`src/rtl/if_fetch_ctrl_pkg.sv`:
```
// rtl/if_fetch_ctrl_pkg.sv - shared pipeline types and constants for the fetch stage
package if_fetch_ctrl_pkg;

    localparam int XLEN   = 32;
    localparam int ADDR_W = 32;
    localparam logic [ADDR_W-1:0] RESET_PC_DEFAULT = 32'h0000_0000;

    typedef logic [XLEN-1:0]   word_t;
    typedef logic [ADDR_W-1:0] addr_t;

    typedef enum logic [1:0] {
        ST_FETCH = 2'd0,
        ST_DROP  = 2'd1,
        ST_HOLD  = 2'd2
    } fetch_state_t;

    typedef enum logic [1:0] {
        PC_HOLD   = 2'd0,
        PC_INC    = 2'd1,
        PC_BRANCH = 2'd2
    } pc_sel_t;

endpackage

```
`src/rtl/pc_next_sel.sv`:
```
// rtl/pc_next_sel.sv - next-PC select: hold, sequential increment, or word-aligned branch target
import if_fetch_ctrl_pkg::*;

module pc_next_sel (
    input  addr_t   pc,
    input  addr_t   branch_target,
    input  pc_sel_t sel,
    output addr_t   pc_plus4,
    output addr_t   pc_next
);

    // Increment wraps naturally modulo 2^32.
    assign pc_plus4 = pc + 32'd4;

    always_comb begin
        pc_next = pc;
        case (sel)
            PC_INC:    pc_next = pc_plus4;
            PC_BRANCH: pc_next = branch_target & 32'hFFFF_FFFC;
            default:   pc_next = pc;
        endcase
    end

endmodule

```
`src/rtl/if_fetch_ctrl.sv`:
```
// rtl/if_fetch_ctrl.sv - instruction fetch controller feeding the IF/ID latch
import if_fetch_ctrl_pkg::*;

module if_fetch_ctrl #(
    parameter addr_t RESET_PC = RESET_PC_DEFAULT
) (
    input  logic              clk,
    input  logic              rst,
    input  logic              pcsrc,
    input  logic [ADDR_W-1:0] branch_target,
    input  logic              stall,
    output logic              imem_req,
    output logic [ADDR_W-1:0] imem_addr,
    input  logic              imem_ready,
    input  logic [XLEN-1:0]   imem_rdata,
    output logic              ifid_valid,
    output logic [XLEN-1:0]   ifid_instr,
    output logic [ADDR_W-1:0] ifid_npc
);

    fetch_state_t state, state_d;
    pc_sel_t      pc_sel;
    addr_t        pc, pc_next, pc_plus4, req_addr, addr_d;
    word_t        buf_instr;
    logic         ld_mem, ld_buf, ifid_clr, buf_ld;

    pc_next_sel u_pc_next_sel (
        .pc            (pc),
        .branch_target (branch_target),
        .sel           (pc_sel),
        .pc_plus4      (pc_plus4),
        .pc_next       (pc_next)
    );

    assign imem_req  = !rst && (state != ST_HOLD);
    assign imem_addr = req_addr;

    always_comb begin
        state_d  = state;
        pc_sel   = PC_HOLD;
        addr_d   = req_addr;
        ld_mem   = 1'b0;
        ld_buf   = 1'b0;
        ifid_clr = 1'b0;
        buf_ld   = 1'b0;
        if (pcsrc) begin
            pc_sel   = PC_BRANCH;
            ifid_clr = 1'b1;
            // A request still in flight must be drained before the new pc is issued.
            if (state != ST_HOLD && !imem_ready) begin
                state_d = ST_DROP;
            end else begin
                state_d = ST_FETCH;
                addr_d  = pc_next;
            end
        end else begin
            case (state)
                ST_FETCH: begin
                    if (imem_ready) begin
                        if (stall) begin
                            buf_ld  = 1'b1;
                            state_d = ST_HOLD;
                        end else begin
                            ld_mem = 1'b1;
                            pc_sel = PC_INC;
                            addr_d = pc_next;
                        end
                    end else if (!stall) begin
                        ifid_clr = 1'b1;
                    end
                end
                ST_DROP: begin
                    if (!stall) ifid_clr = 1'b1;
                    if (imem_ready) begin
                        state_d = ST_FETCH;
                        addr_d  = pc;
                    end
                end
                ST_HOLD: begin
                    if (!stall) begin
                        ld_buf  = 1'b1;
                        pc_sel  = PC_INC;
                        addr_d  = pc_next;
                        state_d = ST_FETCH;
                    end
                end
                default: state_d = ST_FETCH;
            endcase
        end
    end

    always_ff @(posedge clk) begin
        if (rst) begin
            state      <= ST_FETCH;
            pc         <= RESET_PC;
            req_addr   <= RESET_PC;
            buf_instr  <= '0;
            ifid_valid <= 1'b0;
            ifid_instr <= '0;
            ifid_npc   <= '0;
        end else begin
            state    <= state_d;
            pc       <= pc_next;
            req_addr <= addr_d;
            if (pcsrc)       buf_instr <= '0;
            else if (buf_ld) buf_instr <= imem_rdata;
            if (ifid_clr) begin
                ifid_valid <= 1'b0;
            end else if (ld_mem || ld_buf) begin
                ifid_valid <= 1'b1;
                ifid_instr <= ld_mem ? imem_rdata : buf_instr;
                ifid_npc   <= pc_plus4;
            end
        end
    end

endmodule
```
`config.mk`:
```
export PLATFORM = ihp-sg13g2
export DESIGN_NAME = if_fetch_ctrl
export DESIGN_NICKNAME = d
export VERILOG_FILES = /design/src/rtl/if_fetch_ctrl_pkg.sv /design/src/rtl/pc_next_sel.sv /design/src/rtl/if_fetch_ctrl.sv
export SDC_FILE = /design/constraint.sdc
export NUM_CORES = 1
export LEC_CHECK = 0
export BUFFER_PORTS_ARGS = -buffer_cell sg13g2_buf_2
export CAP_MARGIN = 0
export CORE_MARGIN = 25
export CORE_UTILIZATION = 45
export DETAILED_ROUTE_END_ITERATION = 8
export GPL_TIMING_DRIVEN = 0
export PLACE_DENSITY = 0.69
export REMOVE_ABC_BUFFERS = 1
export SYNTH_ARGS = -nofsm -noshare
export SYNTH_HDL_FRONTEND = slang
export SYNTH_SLANG_ARGS = --single-unit
```
`constraint.sdc`:
```
create_clock -name clk -period 2 [get_ports clk]
set_input_delay 0.1 -clock clk [delete_from_list [all_inputs] [get_ports clk]]
set_output_delay 0.1 -clock clk [all_outputs]
set_load 0.01 [all_outputs]
```
# After elaboration in Yosys (flattened, before gate mapping)
# Index checks and enable logic that the tools add are counted.
# W data, S select, Z words.
dict set report classes {
  add_sub_neg 1
  mul 0
  div 0
  magnitude_cmp 0
  n_eq_ne 10
  shifts 0
  mux 32
  bitwise 1
  n_reduce_logical 12
}
# op count
set ops {}
lappend ops {{$mux W32} 6}
lappend ops {{$pmux W32 S3} 1}
lappend ops {{$pmux W32 S2} 1}
lappend ops {{$add A32 B3 Y32 const B} 1}
lappend ops {{$mux W1} 15}
lappend ops {{$mux W2} 6}
lappend ops {{$ne A3 B3 Y1 const B} 4}
lappend ops {{$reduce_and A4 Y1} 2}
lappend ops {{$pmux W2 S3} 1}
lappend ops {{$eq A2 B1 Y1 const B} 2}
lappend ops {{$eq A2 B2 Y1 const B} 2}
lappend ops {{$ne A2 B2 Y1 const B} 2}
lappend ops {{$pmux W1 S2} 2}
lappend ops {{$reduce_bool A4 Y1} 1}
lappend ops {{$reduce_or A2 Y1} 2}
lappend ops {{$logic_and A1 B1 Y1} 2}
lappend ops {{$logic_not A1 Y1} 2}
lappend ops {{$logic_not A2 Y1} 1}
lappend ops {{$reduce_and A2 Y1} 1}
lappend ops {{$logic_or A1 B1 Y1} 1}
lappend ops {{$not A1 Y1} 1}
dict set report totals {
  ff_bits 163
  latchBits 0
  ram_bits 0
  mem_bits_ro 0
  input_bits 69
  output_inout_bits 98
  word_cells 63
  n_memories 0
}

# Longest topological paths before layout
# Gate-level depths: netlist of the first run.
dict set report logic_depth {
  word_depth 10
  ltp_mapped 9
  mapped_depth_nobuf 5
}

# Cells and area by module
# Synthesis of the first run repeated with hierarchy kept, for this count alone.
dict set report unflattened {
  cells_unflattened 1136
  area_unflattened_um2 17264.4
}
# module n_inst cells_each area_each_um2 seq_area_each_um2
set by_module_without_submodules {}
lappend by_module_without_submodules {if_fetch_ctrl 1 882 14608.3 7985.2}
lappend by_module_without_submodules {pc_next_sel 1 254 2656.1 0.0}

# Worst setup path after synthesis of the first run
# No wires, ideal clock.
dict set report synth_path {
  path_kind {reg-to-reg}
  from {register pc[23]}
  to {register req_addr[31], in the netlist imem_addr[31]}
  setup_ns 0.127
  t_arrival_ns 1.204
  required_ns 1.873
  path_slack_ns 0.669
  stages_incl_launch_ff 8
  n_path_buf 2
  period_less_slack_ns 1.331
  path_cell_list {dfrbpq_1 -> buf_16 -> nand4_1 -> or4_1 -> buf_4 -> or4_1 -> a221oi_1 -> a21oi_1}
}
dict set report synth_between {
  elab_chain_cells 6
  elab_cells_between_ends 7
  cone_classes {add/sub (1); mux (6)}
}
# item line_no
set synth_rtl {}
lappend synth_rtl {{start, declared} if_fetch_ctrl.sv:23} ;# addr_t pc, pc_next, pc_plus4, req_addr, addr_d;
lappend synth_rtl {{start signal, assigned} if_fetch_ctrl.sv:103} ;# pc <= pc_next;
lappend synth_rtl {{$add A32 B3 Y32 *} pc_next_sel.sv:13} ;# assign pc_plus4 = pc + 32'd4;
lappend synth_rtl {{$pmux W32 S2 *} pc_next_sel.sv:17} ;# case (sel)
lappend synth_rtl {{$mux W32} {if_fetch_ctrl.sv:60, if_fetch_ctrl.sv:80}}
lappend synth_rtl {{$mux W32} if_fetch_ctrl.sv:59} ;# if (imem_ready) begin
lappend synth_rtl {{$pmux W32 S3} if_fetch_ctrl.sv:57} ;# case (state)
lappend synth_rtl {{$mux W32 *} if_fetch_ctrl.sv:46} ;# if (pcsrc) begin
lappend synth_rtl {{end signal, assigned} if_fetch_ctrl.sv:104} ;# req_addr <= addr_d;
lappend synth_rtl {{end, declared} if_fetch_ctrl.sv:23}
# Every way passes the cells marked *; elsewhere a longest branch is shown, timed or not. The select of a mux whose other input is x is not followed.
# A chain may end at the register's enable or synchronous reset.

# Worst setup path in the final report of the first run
dict set report layout_path {
  from {input port pcsrc}
  to {register req_addr[12], in the netlist imem_addr[12]}
}
dict set report layout_between {
  elab_chain_cells 7
  elab_cells_between_ends 14
  cone_classes {eq/ne (5); mux (7); reduce/logical (2)}
}
# item line_no
set layout_rtl {}
lappend layout_rtl {{start, declared} if_fetch_ctrl.sv:9} ;# input logic pcsrc,
lappend layout_rtl {{$mux W2} if_fetch_ctrl.sv:46}
lappend layout_rtl {{$eq A2 B2 Y1 or $eq A2 B1 Y1 (tied branches)} pc_next_sel.sv:17}
lappend layout_rtl {{$pmux W32 S2} pc_next_sel.sv:17}
lappend layout_rtl {{$mux W32} {if_fetch_ctrl.sv:60, if_fetch_ctrl.sv:80}}
lappend layout_rtl {{$mux W32} if_fetch_ctrl.sv:59}
lappend layout_rtl {{$pmux W32 S3} if_fetch_ctrl.sv:57}
lappend layout_rtl {{$mux W32} if_fetch_ctrl.sv:46}
# Several ways; a longest one is shown, not always the timed one. The select of a mux whose other input is x is not followed.

==> results.yml, run 1 <==
floorplan:
  core_mm2: 0.0349
  tap_cells: 0
  dieArea_mm2: 0.0570
  io_pins: 167
  die_h_um: 239
  row_count: 49
  initial_utilization_pct: 46.0
  die_w_um: 239
route:
  antenna_left: 0
  post_drt_via_cell_ratio: 5.73
  routed_wl_um: 40800
  drc: 0
  vias: 8082
  drt-pass1-iter-count: 4
  drtIter0Drc: 423
  post_drt_wl_per_cell_um: 28.9
grt:
  grt_pass1_wl_um: 61000
  grt_overflow_total: 0
  groute.usage.overall_pct: 9.32
  grt_pass1_vias: 8431
  grt_max_degree: 17
  antenna_found_initial: 0
worst_setup_path:
  crit_path_frequent_cell: "buf_2"
  path_cells: "buf_2 > buf_1 > buf_1 > buf_2 > inv_1 > buf_1 > buf_2 > buf_2 > nand3_1 > buf_2 > buf_2 > buf_2 > buf_2 > nor2_1 > a221oi_1 > a21oi_1"
  critPathMaxStageDelay_ns: 0.20
  start_kind: "input pin"
  critPathArrivalTime_ns: 2.14
  worstPathRequired_ns: 2.23
  criticalPathCategory: "input pin to register"
  endpoint_kind: "register"
  worstPathMaxFanout: 8
  crit_slowest_cell: "a221oi_1"
place:
  place_congestion: 0.535
  hpwl_um: 31500
  portBuffers: 164
pwr:
  p_leak_nw: 1000
  p_per_area_mw_per_mm2: 429
  total_power_mw: 8.88
  irDropWorstVdd_mv: 7.46
synthesis:
  synthDistinctLibCells: 36
  syn_area_mm2: 0.0160
  ys_seq_area_share_pct: 49.8
  synth_cells: 977
  netlist.area_leader.share_pct: 49.8
  synthTopCellsByArea: "dfrbpq_1 50%, nor2_1 6.3%, a21oi_1 5.3%"
  synth_seq_cells: 163
  yosys_warnings: 1
  yosysTopAreaCell: "dfrbpq_1"
  syn_area_per_cell_um2: 16.4
timing:
  worst_pin_slew_ns: 0.410
  whs_ns: 0.0290
  fmax_mhz: 525
  drv_fanout: 1
  setup_viol: 0
  period_share_pct: 95.2
  skew_ns: 0.00991
  finalHoldViolations: 0
  drv_slew: 0
  slew_headroom_pct: 83.7
  final.setup.tns_ns: 0
  period_needed_ns: 1.90
finish:
  n_antenna_cell: 0
  syn2layout_area_growth_pct: 29.2
  layout_common_cells: "179 x buf_2, 163 x dfrbpq_1, 163 x tiehi"
  finalNetCount: 1478
  layout-drive-gt1-share_pct: 17.1
  final_common_cell: "buf_2"
clocking:
  cts_tree: "built"
  insertion_delay_ns: 0.37
  cts_num_sinks: 163
  numCtsBuffers: 49
  cts_root_buffer: "buf_8"
  clock_path_buffers: 3
  cts_htree_levels: 5
  cts.clk_slew.worst_paths_ns: 0.03
hold_path:
  hold_path_class: "input pin to register"
outcome:
  status: "finished, violations left"
  violations: "max-fanout violations"
run:
  max_cap_viol_count: 0
## kinds of logic after synthesis
logic type	count (synthesis)	share of synthesized area, %
DFF	163	49.8
and+or+nand+nor	439	23.6
muxes	41	4.64
AOI/OAI and AO/OA	174	10.6
other	1	0.0453
xor gates and xnor gates	31	2.81
buffers and inverters	128	8.52
## flip-flops by register name, summed over array words and instances, names as in the netlist
register	flops
imem_addr	32
buf_instr	32
state	2
ifid_valid	1
pc	32
ifid_npc	32
ifid_instr	32
## final timing paths
check | start | end | slack [ns] | depth (start not counted)
setup / recovery | pcsrc | imem_addr[12] | 0.1 | 16
hold reg to reg | pc[0] | pc[0] | 0.28 | 2
hold / removal | branch_target[3] | pc[3] | 0.03 | 4
setup reg to reg | state[1] | ifid_npc[28] | 0.14 | 10
## power by group
part / switching [mW] / internal, mW
Clock: 1.12 / 2.38
Sequential: 0.0740 / 4.60
Combinational: 0.401 / 0.302
## what timing repair did
| action | CTS | global route |
|---|---|---|
| setup buffers | 0 | 3 |
| pin swaps | 1 | 2 |
| endpoints found under the setup margin | 25 | 52 |
| gates resized for setup | 7 | 10 |
| endpoints found under the hold margin | 68 | 1 |
| hold buffers | 56 | 1 |
## cell type report
class	instances	area (µm²)
fill	1890	14100
sequential	163	7990
multi-input combinational	685	6680
timing repair buffer	327	3220
clock buffer	49	1500
tie	163	1180
inverter	20	109
clock inverter	3	16.3
## per-stage QoR
stage / std cells / area, µm² / utilization (%) / setup slack, ns
detailed placement: 1298 / 18200 / 52.2 / -0.590
global placement: 1195 / 17400 / 50.0 / -2.95
CTS: 1406 / 20600 / 59.2 / 0.0109
global route: 1410 / 20700 / 59.4 / -0.000132
finish: 1410 / 20700 / 59.4 / 0.0953
floorplan: 1031 / 15900 / - / -0.358
## cell usage after synthesis
library cell    n
nor3_2          2
or4_1           8
buf_8          16
nor2_2          2
nand4_1        13
nand2_1       102
nand2_2         1
a221oi_1       16
tiehi           1
buf_1          54
mux2_1         41
nor2b_1        10
a22oi_1         7
xor2_1          6
nand2b_1        4
nor2_1        139
nor3_1         72
xnor2_1        25
or3_1           5
a21o_1          6
or4_2           1
buf_2          23
a21oi_1        94
nand3_1        21
inv_1          20
buf_16          2
and4_1          9
nor4_1         22
and2_1         13
o21ai_1        51
and3_1          1
or2_1          11
dfrbpq_1      163
buf_4          13
nor4_2          2
or2_2           1
## metal layers
layer,wire length [µm],part of all wire [%],track usage (%),up-vias
Metal4,906,2.2,0,2
Metal3,18600,46,15.4,158
Metal1,-,-,-,4169
Metal2,21300,52,22.6,3753
Metal5,17,0.042,0,-
## critical path: cells and delay by family
kind,cells,cell delay (ns)
compound gates,2,0.33
buf+inv,12,1.60
simple gates,2,0.10
No activity file was read; power rests on OpenSTA's default activity.
==> run 2, diff against run 1 <==
--- a/config.mk
+++ b/config.mk
@@ -12,6 +12,7 @@
 export DETAILED_ROUTE_END_ITERATION = 8
 export GPL_TIMING_DRIVEN = 0
 export PLACE_DENSITY = 0.69
+export RECOVER_POWER = 100
 export REMOVE_ABC_BUFFERS = 1
 export SYNTH_ARGS = -nofsm -noshare
 export SYNTH_HDL_FRONTEND = slang
==> results.yml, run 2 (synthesis gave the netlist of run 1 again) <==
floorplan:
  io_pins: 167
  die_w_um: 239
  die_h_um: 239
  initial_utilization_pct: 46.0
  row_count: 49
  tap_cells: 0
  dieArea_mm2: 0.0570
  core_mm2: 0.0349
pwr:
  irDropWorstVdd_mv: 7.19
  p_leak_nw: 999
  p_per_area_mw_per_mm2: 431
  total_power_mw: 8.85
route:
  drtIter0Drc: 393
  vias: 8110
  drc: 0
  antenna_left: 0
  routed_wl_um: 40600
  post_drt_via_cell_ratio: 5.75
  route.metal3.wl_um: 18500
  wl_metal4_um: 1040
  drt-pass1-iter-count: 4
  metal2_length_um: 21100
  post_drt_wl_per_cell_um: 28.8
worst_setup_path:
  endpoint_kind: "register"
  critPathArrivalTime_ns: 2.13
  rr_worst_depth: 10
  reg2reg_to: "imem_addr[16]"
  rrSetupSlack_ns: 0.15
  worstPathMaxFanout: 8
  worstPathRequired_ns: 2.25
  start_kind: "input pin"
  reg2reg_from: "state[1]"
  criticalPathCategory: "input pin to register"
outcome:
  status: "finished, violations left"
  violations: "max-fanout violations"
place:
  place_congestion: 0.535
  hpwl_um: 31500
  portBuffers: 164
finish:
  regArea_mm2: 0.00799
  layout_common_cells: "189 x buf_1, 163 x dfrbpq_1, 163 x tiehi"
  utilization_pct: 58.9
  multi_input_area_mm2: 0.00667
  finalNetCount: 1478
  syn2layout_area_growth_pct: 27.9
  n_fill_cell: 1940
  final_common_cell: "buf_1"
  layout-drive-gt1-share_pct: 9.86
  n_antenna_cell: 0
timing:
  finalHoldViolations: 0
  drv_fanout: 1
  fmax_mhz: 531
  drv_slew: 0
  skew_ns: 0.00989
  rsz0062_at_grt: "false"
  period_share_pct: 94.2
  setup_viol: 0
  worst_pin_slew_ns: 0.412
  period_needed_ns: 1.88
  slew_headroom_pct: 83.6
clocking:
  clock_path_buffers: 3
  cts_htree_levels: 5
  numCtsBuffers: 49
  cts_num_sinks: 163
  cts_root_buffer: "buf_8"
  cts_tree: "built"
  cts.clk_slew.worst_paths_ns: 0.03
  insertion_delay_ns: 0.37
run:
  max_cap_viol_count: 0
hold_path:
  holdPathStages: 4
  whs_endpoint: "pc[3]"
  hold_path_class: "input pin to register"
  hold_start: "branch_target[3]"
grt:
  grt_pass1_vias: 8431
  grt_overflow_total: 0
  antenna_found_initial: 0
  grt_max_degree: 17
  grt_pass1_wl_um: 61000
  groute.usage.overall_pct: 9.32
-- run 2: changes by cell type in the layout (fill, tap and decap cells not counted) --
cell / delta
nor3_1: +1
nor2_1: +2
buf_1: +99
nor3_2: -1
nor2_2: -2
buf_2: -99
-- run 2: worst max-delay path by stage --
stage / start / end / slack (ns) / depth (start not counted)
5_1_grt: pcsrc / imem_addr[12] / 0.0001 / 16
3_3_place_gp: pcsrc / pc[28] / -2.95 / 6
6_report: pcsrc / ifid_instr[2] / 0.12 / 13
3_5_place_dp: pcsrc / imem_addr[27] / -0.59 / 15
4_1_cts: state[1] / ifid_npc[28] / 0.01 / 10
2_1_floorplan: pcsrc / imem_addr[26] / -0.36 / 5
-- run 2: cell type report --
type                            count  share of cell area (%)
Timing Repair Buffer              327                    14.8
Clock inverter                      3                  0.0796
Sequential cell                   163                    38.9
Inverter                           20                   0.531
Clock buffer                       49                    7.33
Tie cell                          163                    5.77
Multi-Input combinational cell    685                    32.5
-- run 2: where the power goes --
| part | total [mW] | switching, mW | internal (mW) |
|---|---|---|---|
| Combinational | 0.679 | 0.398 | 0.281 |
| Clock | 3.49 | 1.11 | 2.38 |
| Sequential | 4.68 | 0.0726 | 4.60 |
| Total | 8.85 | 1.59 | 7.26 |
-- run 2: per-layer routing --
layer	track usage, %	share of wire [%]
Metal3	15.4	46
Metal5	0	0
Metal2	22.6	52
Metal4	0	2.6
-- run 2: timing repair --
item,in CTS,in global routing
gates resized for setup,7,10
setup buffers,0,3
endpoints found under the hold margin,68,1
setup endpoints to repair,25,52
pin swaps,1,2
hold buffers,56,1
-- run 2: critical path: stages --
cell and delay [ns]:
buf_2 0.05, buf_1 0.17, buf_1 0.18, buf_1 0.14, buf_1 0.18, nor2_1 0.15, nand3_1 0.07, buf_1 0.16
buf_1 0.28, buf_1 0.29, mux2_1 0.22, nor2_1 0.08, nor3_1 0.05
-- run 2: stage by stage --
stage / cells / cell area [µm²] / setup slack, ns / hold WS, ns / setup TNS (ns)
4_1_cts: 1406 / 20600 / 0.0109 / 0.00367 / 0
3_5_place_dp: 1298 / 18200 / -0.590 / 0.275 / -28.11
2_1_floorplan: 1031 / 15900 / -0.358 / 0.153 / -9.19
3_3_place_gp: 1195 / 17400 / -2.95 / 0.273 / -287.12
6_report: 1410 / 20500 / 0.116 / 0.0295 / 0
5_1_grt: 1410 / 20500 / 0.000149 / 0.00680 / 0
==> run 3, diff against run 2 <==
--- a/config.mk
+++ b/config.mk
@@ -7,11 +7,12 @@
 export LEC_CHECK = 0
 export BUFFER_PORTS_ARGS = -buffer_cell sg13g2_buf_2
 export CAP_MARGIN = 0
+export CORE_ASPECT_RATIO = 0.75
 export CORE_MARGIN = 25
-export CORE_UTILIZATION = 45
+export CORE_UTILIZATION = 35
 export DETAILED_ROUTE_END_ITERATION = 8
 export GPL_TIMING_DRIVEN = 0
-export PLACE_DENSITY = 0.69
+export PLACE_DENSITY = 0.57
 export RECOVER_POWER = 100
 export REMOVE_ABC_BUFFERS = 1
 export SYNTH_ARGS = -nofsm -noshare
==> results.yml, run 3 (synthesis gave the netlist of run 1 again) <==
clocking:
  insertion_delay_ns: 0.37
  clock_path_buffers: 3
  cts_root_buffer: "buf_8"
  numCtsBuffers: 49
  cts_htree_levels: 5
  cts_num_sinks: 163
  cts_tree: "built"
  cts.clk_slew.worst_paths_ns: 0.03
timing:
  drv_fanout: 1
  worst_pin_slew_ns: 0.462
  period_needed_ns: 1.82
  period_share_pct: 91.2
  rsz0062_at_grt: "false"
  slew_headroom_pct: 81.6
  fmax_mhz: 548
  skew_ns: 0.00665
  finalHoldViolations: 0
  drv_slew: 0
  setup_viol: 0
route:
  routed_wl_um: 42200
  post_drt_via_cell_ratio: 5.66
  post_drt_wl_per_cell_um: 30.1
  drc: 0
  drt-pass1-iter-count: 4
  drtIter0Drc: 420
  vias: 7928
  antenna_left: 0
outcome:
  status: "finished, violations left"
  violations: "max-fanout violations"
finish:
  final_common_cell: "buf_1"
  finalNetCount: 1469
  final_area_mm2: 0.0204
  layout_common_cells: "187 x buf_1, 163 x dfrbpq_1, 163 x tiehi"
  n_antenna_cell: 0
  syn2layout_area_growth_pct: 27.2
  n_fill_cell: 2776
  layout-drive-gt1-share_pct: 9.42
  utilization_pct: 45.7
worst_setup_path:
  endpoint_kind: "register"
  rrSetupSlack_ns: 0.18
  criticalPathCategory: "register to register"
  reg2reg_to: "imem_addr[31]"
  worstPathRequired_ns: 2.24
  rr_worst_depth: 6
  worstPathMaxFanout: 8
  start_kind: "register"
  reg2reg_from: "pc[15]"
  critPathArrivalTime_ns: 2.06
grt:
  groute.usage.overall_pct: 7.87
  grt_pass1_vias: 8309
  antenna_found_initial: 0
  grt_max_degree: 17
  grt_overflow_total: 0
  grt_pass1_wl_um: 62100
pwr:
  p_per_area_mw_per_mm2: 435
  p_leak_nw: 1600
  irDropWorstVdd_mv: 5.32
place:
  portBuffers: 164
  place_congestion: 0.512
  place_area_mm2: 0.0181
  hpwl_um: 33000
floorplan:
  die_h_um: 235
  core_mm2: 0.0447
  dieArea_mm2: 0.0699
  row_count: 48
  io_pins: 167
  die_w_um: 297
  initial_utilization_pct: 35.9
  tap_cells: 0
hold_path:
  holdPathStages: 5
  whs_endpoint: "pc[25]"
  hold_path_class: "input pin to register"
  hold_start: "branch_target[25]"
run:
  max_cap_viol_count: 0
-- run 3: repair_timing --
action,CTS,global route
hold buffers,55,0
setup buffers,0,1
endpoints found under the hold margin,74,0
setup endpoints to repair,23,35
resized for setup,5,6
-- run 3: routing by layer --
metal	GRT usage [%]	vias to the layer above	wire length, µm	part of all wire, %
Metal5	0	-	8	0.019
Metal4	0	2	668	1.6
Metal3	13.3	108	19600	46
Metal2	18.8	3670	21900	52
Metal1	-	4148	-	-
-- run 3: worst max path at each step --
stage / end / depth (start not counted) / startpoint
2_1_floorplan: imem_addr[26] / 5 / pcsrc
6_report: imem_addr[31] / 6 / pc[15]
5_1_grt: ifid_instr[19] / 12 / pcsrc
4_1_cts: buf_instr[13] / 12 / rst
3_3_place_gp: imem_addr[28] / 6 / pcsrc
3_5_place_dp: buf_instr[13] / 12 / rst
-- run 3: final cells by class --
| class | instances | area [µm²] | share of cell area [%] |
|---|---|---|---|
| clock buffer | 49 | 1500 | 7.37 |
| clock inverter | 3 | 16.3 | 0.0801 |
| inverter | 20 | 109 | 0.534 |
| multi-input combinational | 685 | 6650 | 32.6 |
| sequential | 163 | 7990 | 39.2 |
| tie | 163 | 1180 | 5.80 |
| timing repair buffer | 318 | 2940 | 14.4 |
-- run 3: power by group --
group / switching (mW) / internal, mW
logic: 0.400 / 0.276
clock network: 1.15 / 2.38
registers: 0.0691 / 4.60
-- run 3: worst max-delay path, stage by stage, from the launching register on --
cell and delay, ns:
dfrbpq_1 0.24, nand4_1 0.43, or4_1 0.32, buf_1 0.16, or4_1 0.24, a221oi_1 0.20, a21oi_1 0.10
-- run 3: per-stage QoR --
step / worst slack (ns) / hold WS, ns / std cells / setup TNS, ns / power [mW]
2_1_floorplan: -0.358 / 0.153 / 1031 / -9.19 / 5.01
3_3_place_gp: -3.12 / 0.277 / 1195 / -306.80 / 5.32
3_5_place_dp: -0.560 / 0.279 / 1293 / -22.61 / 5.34
4_1_cts: 0.0517 / 0.00662 / 1400 / 0 / 8.96
5_1_grt: 0.0154 / 0.0274 / 1401 / 0 / 9.17
6_report: 0.176 / 0.0327 / 1401 / 0 / 8.88
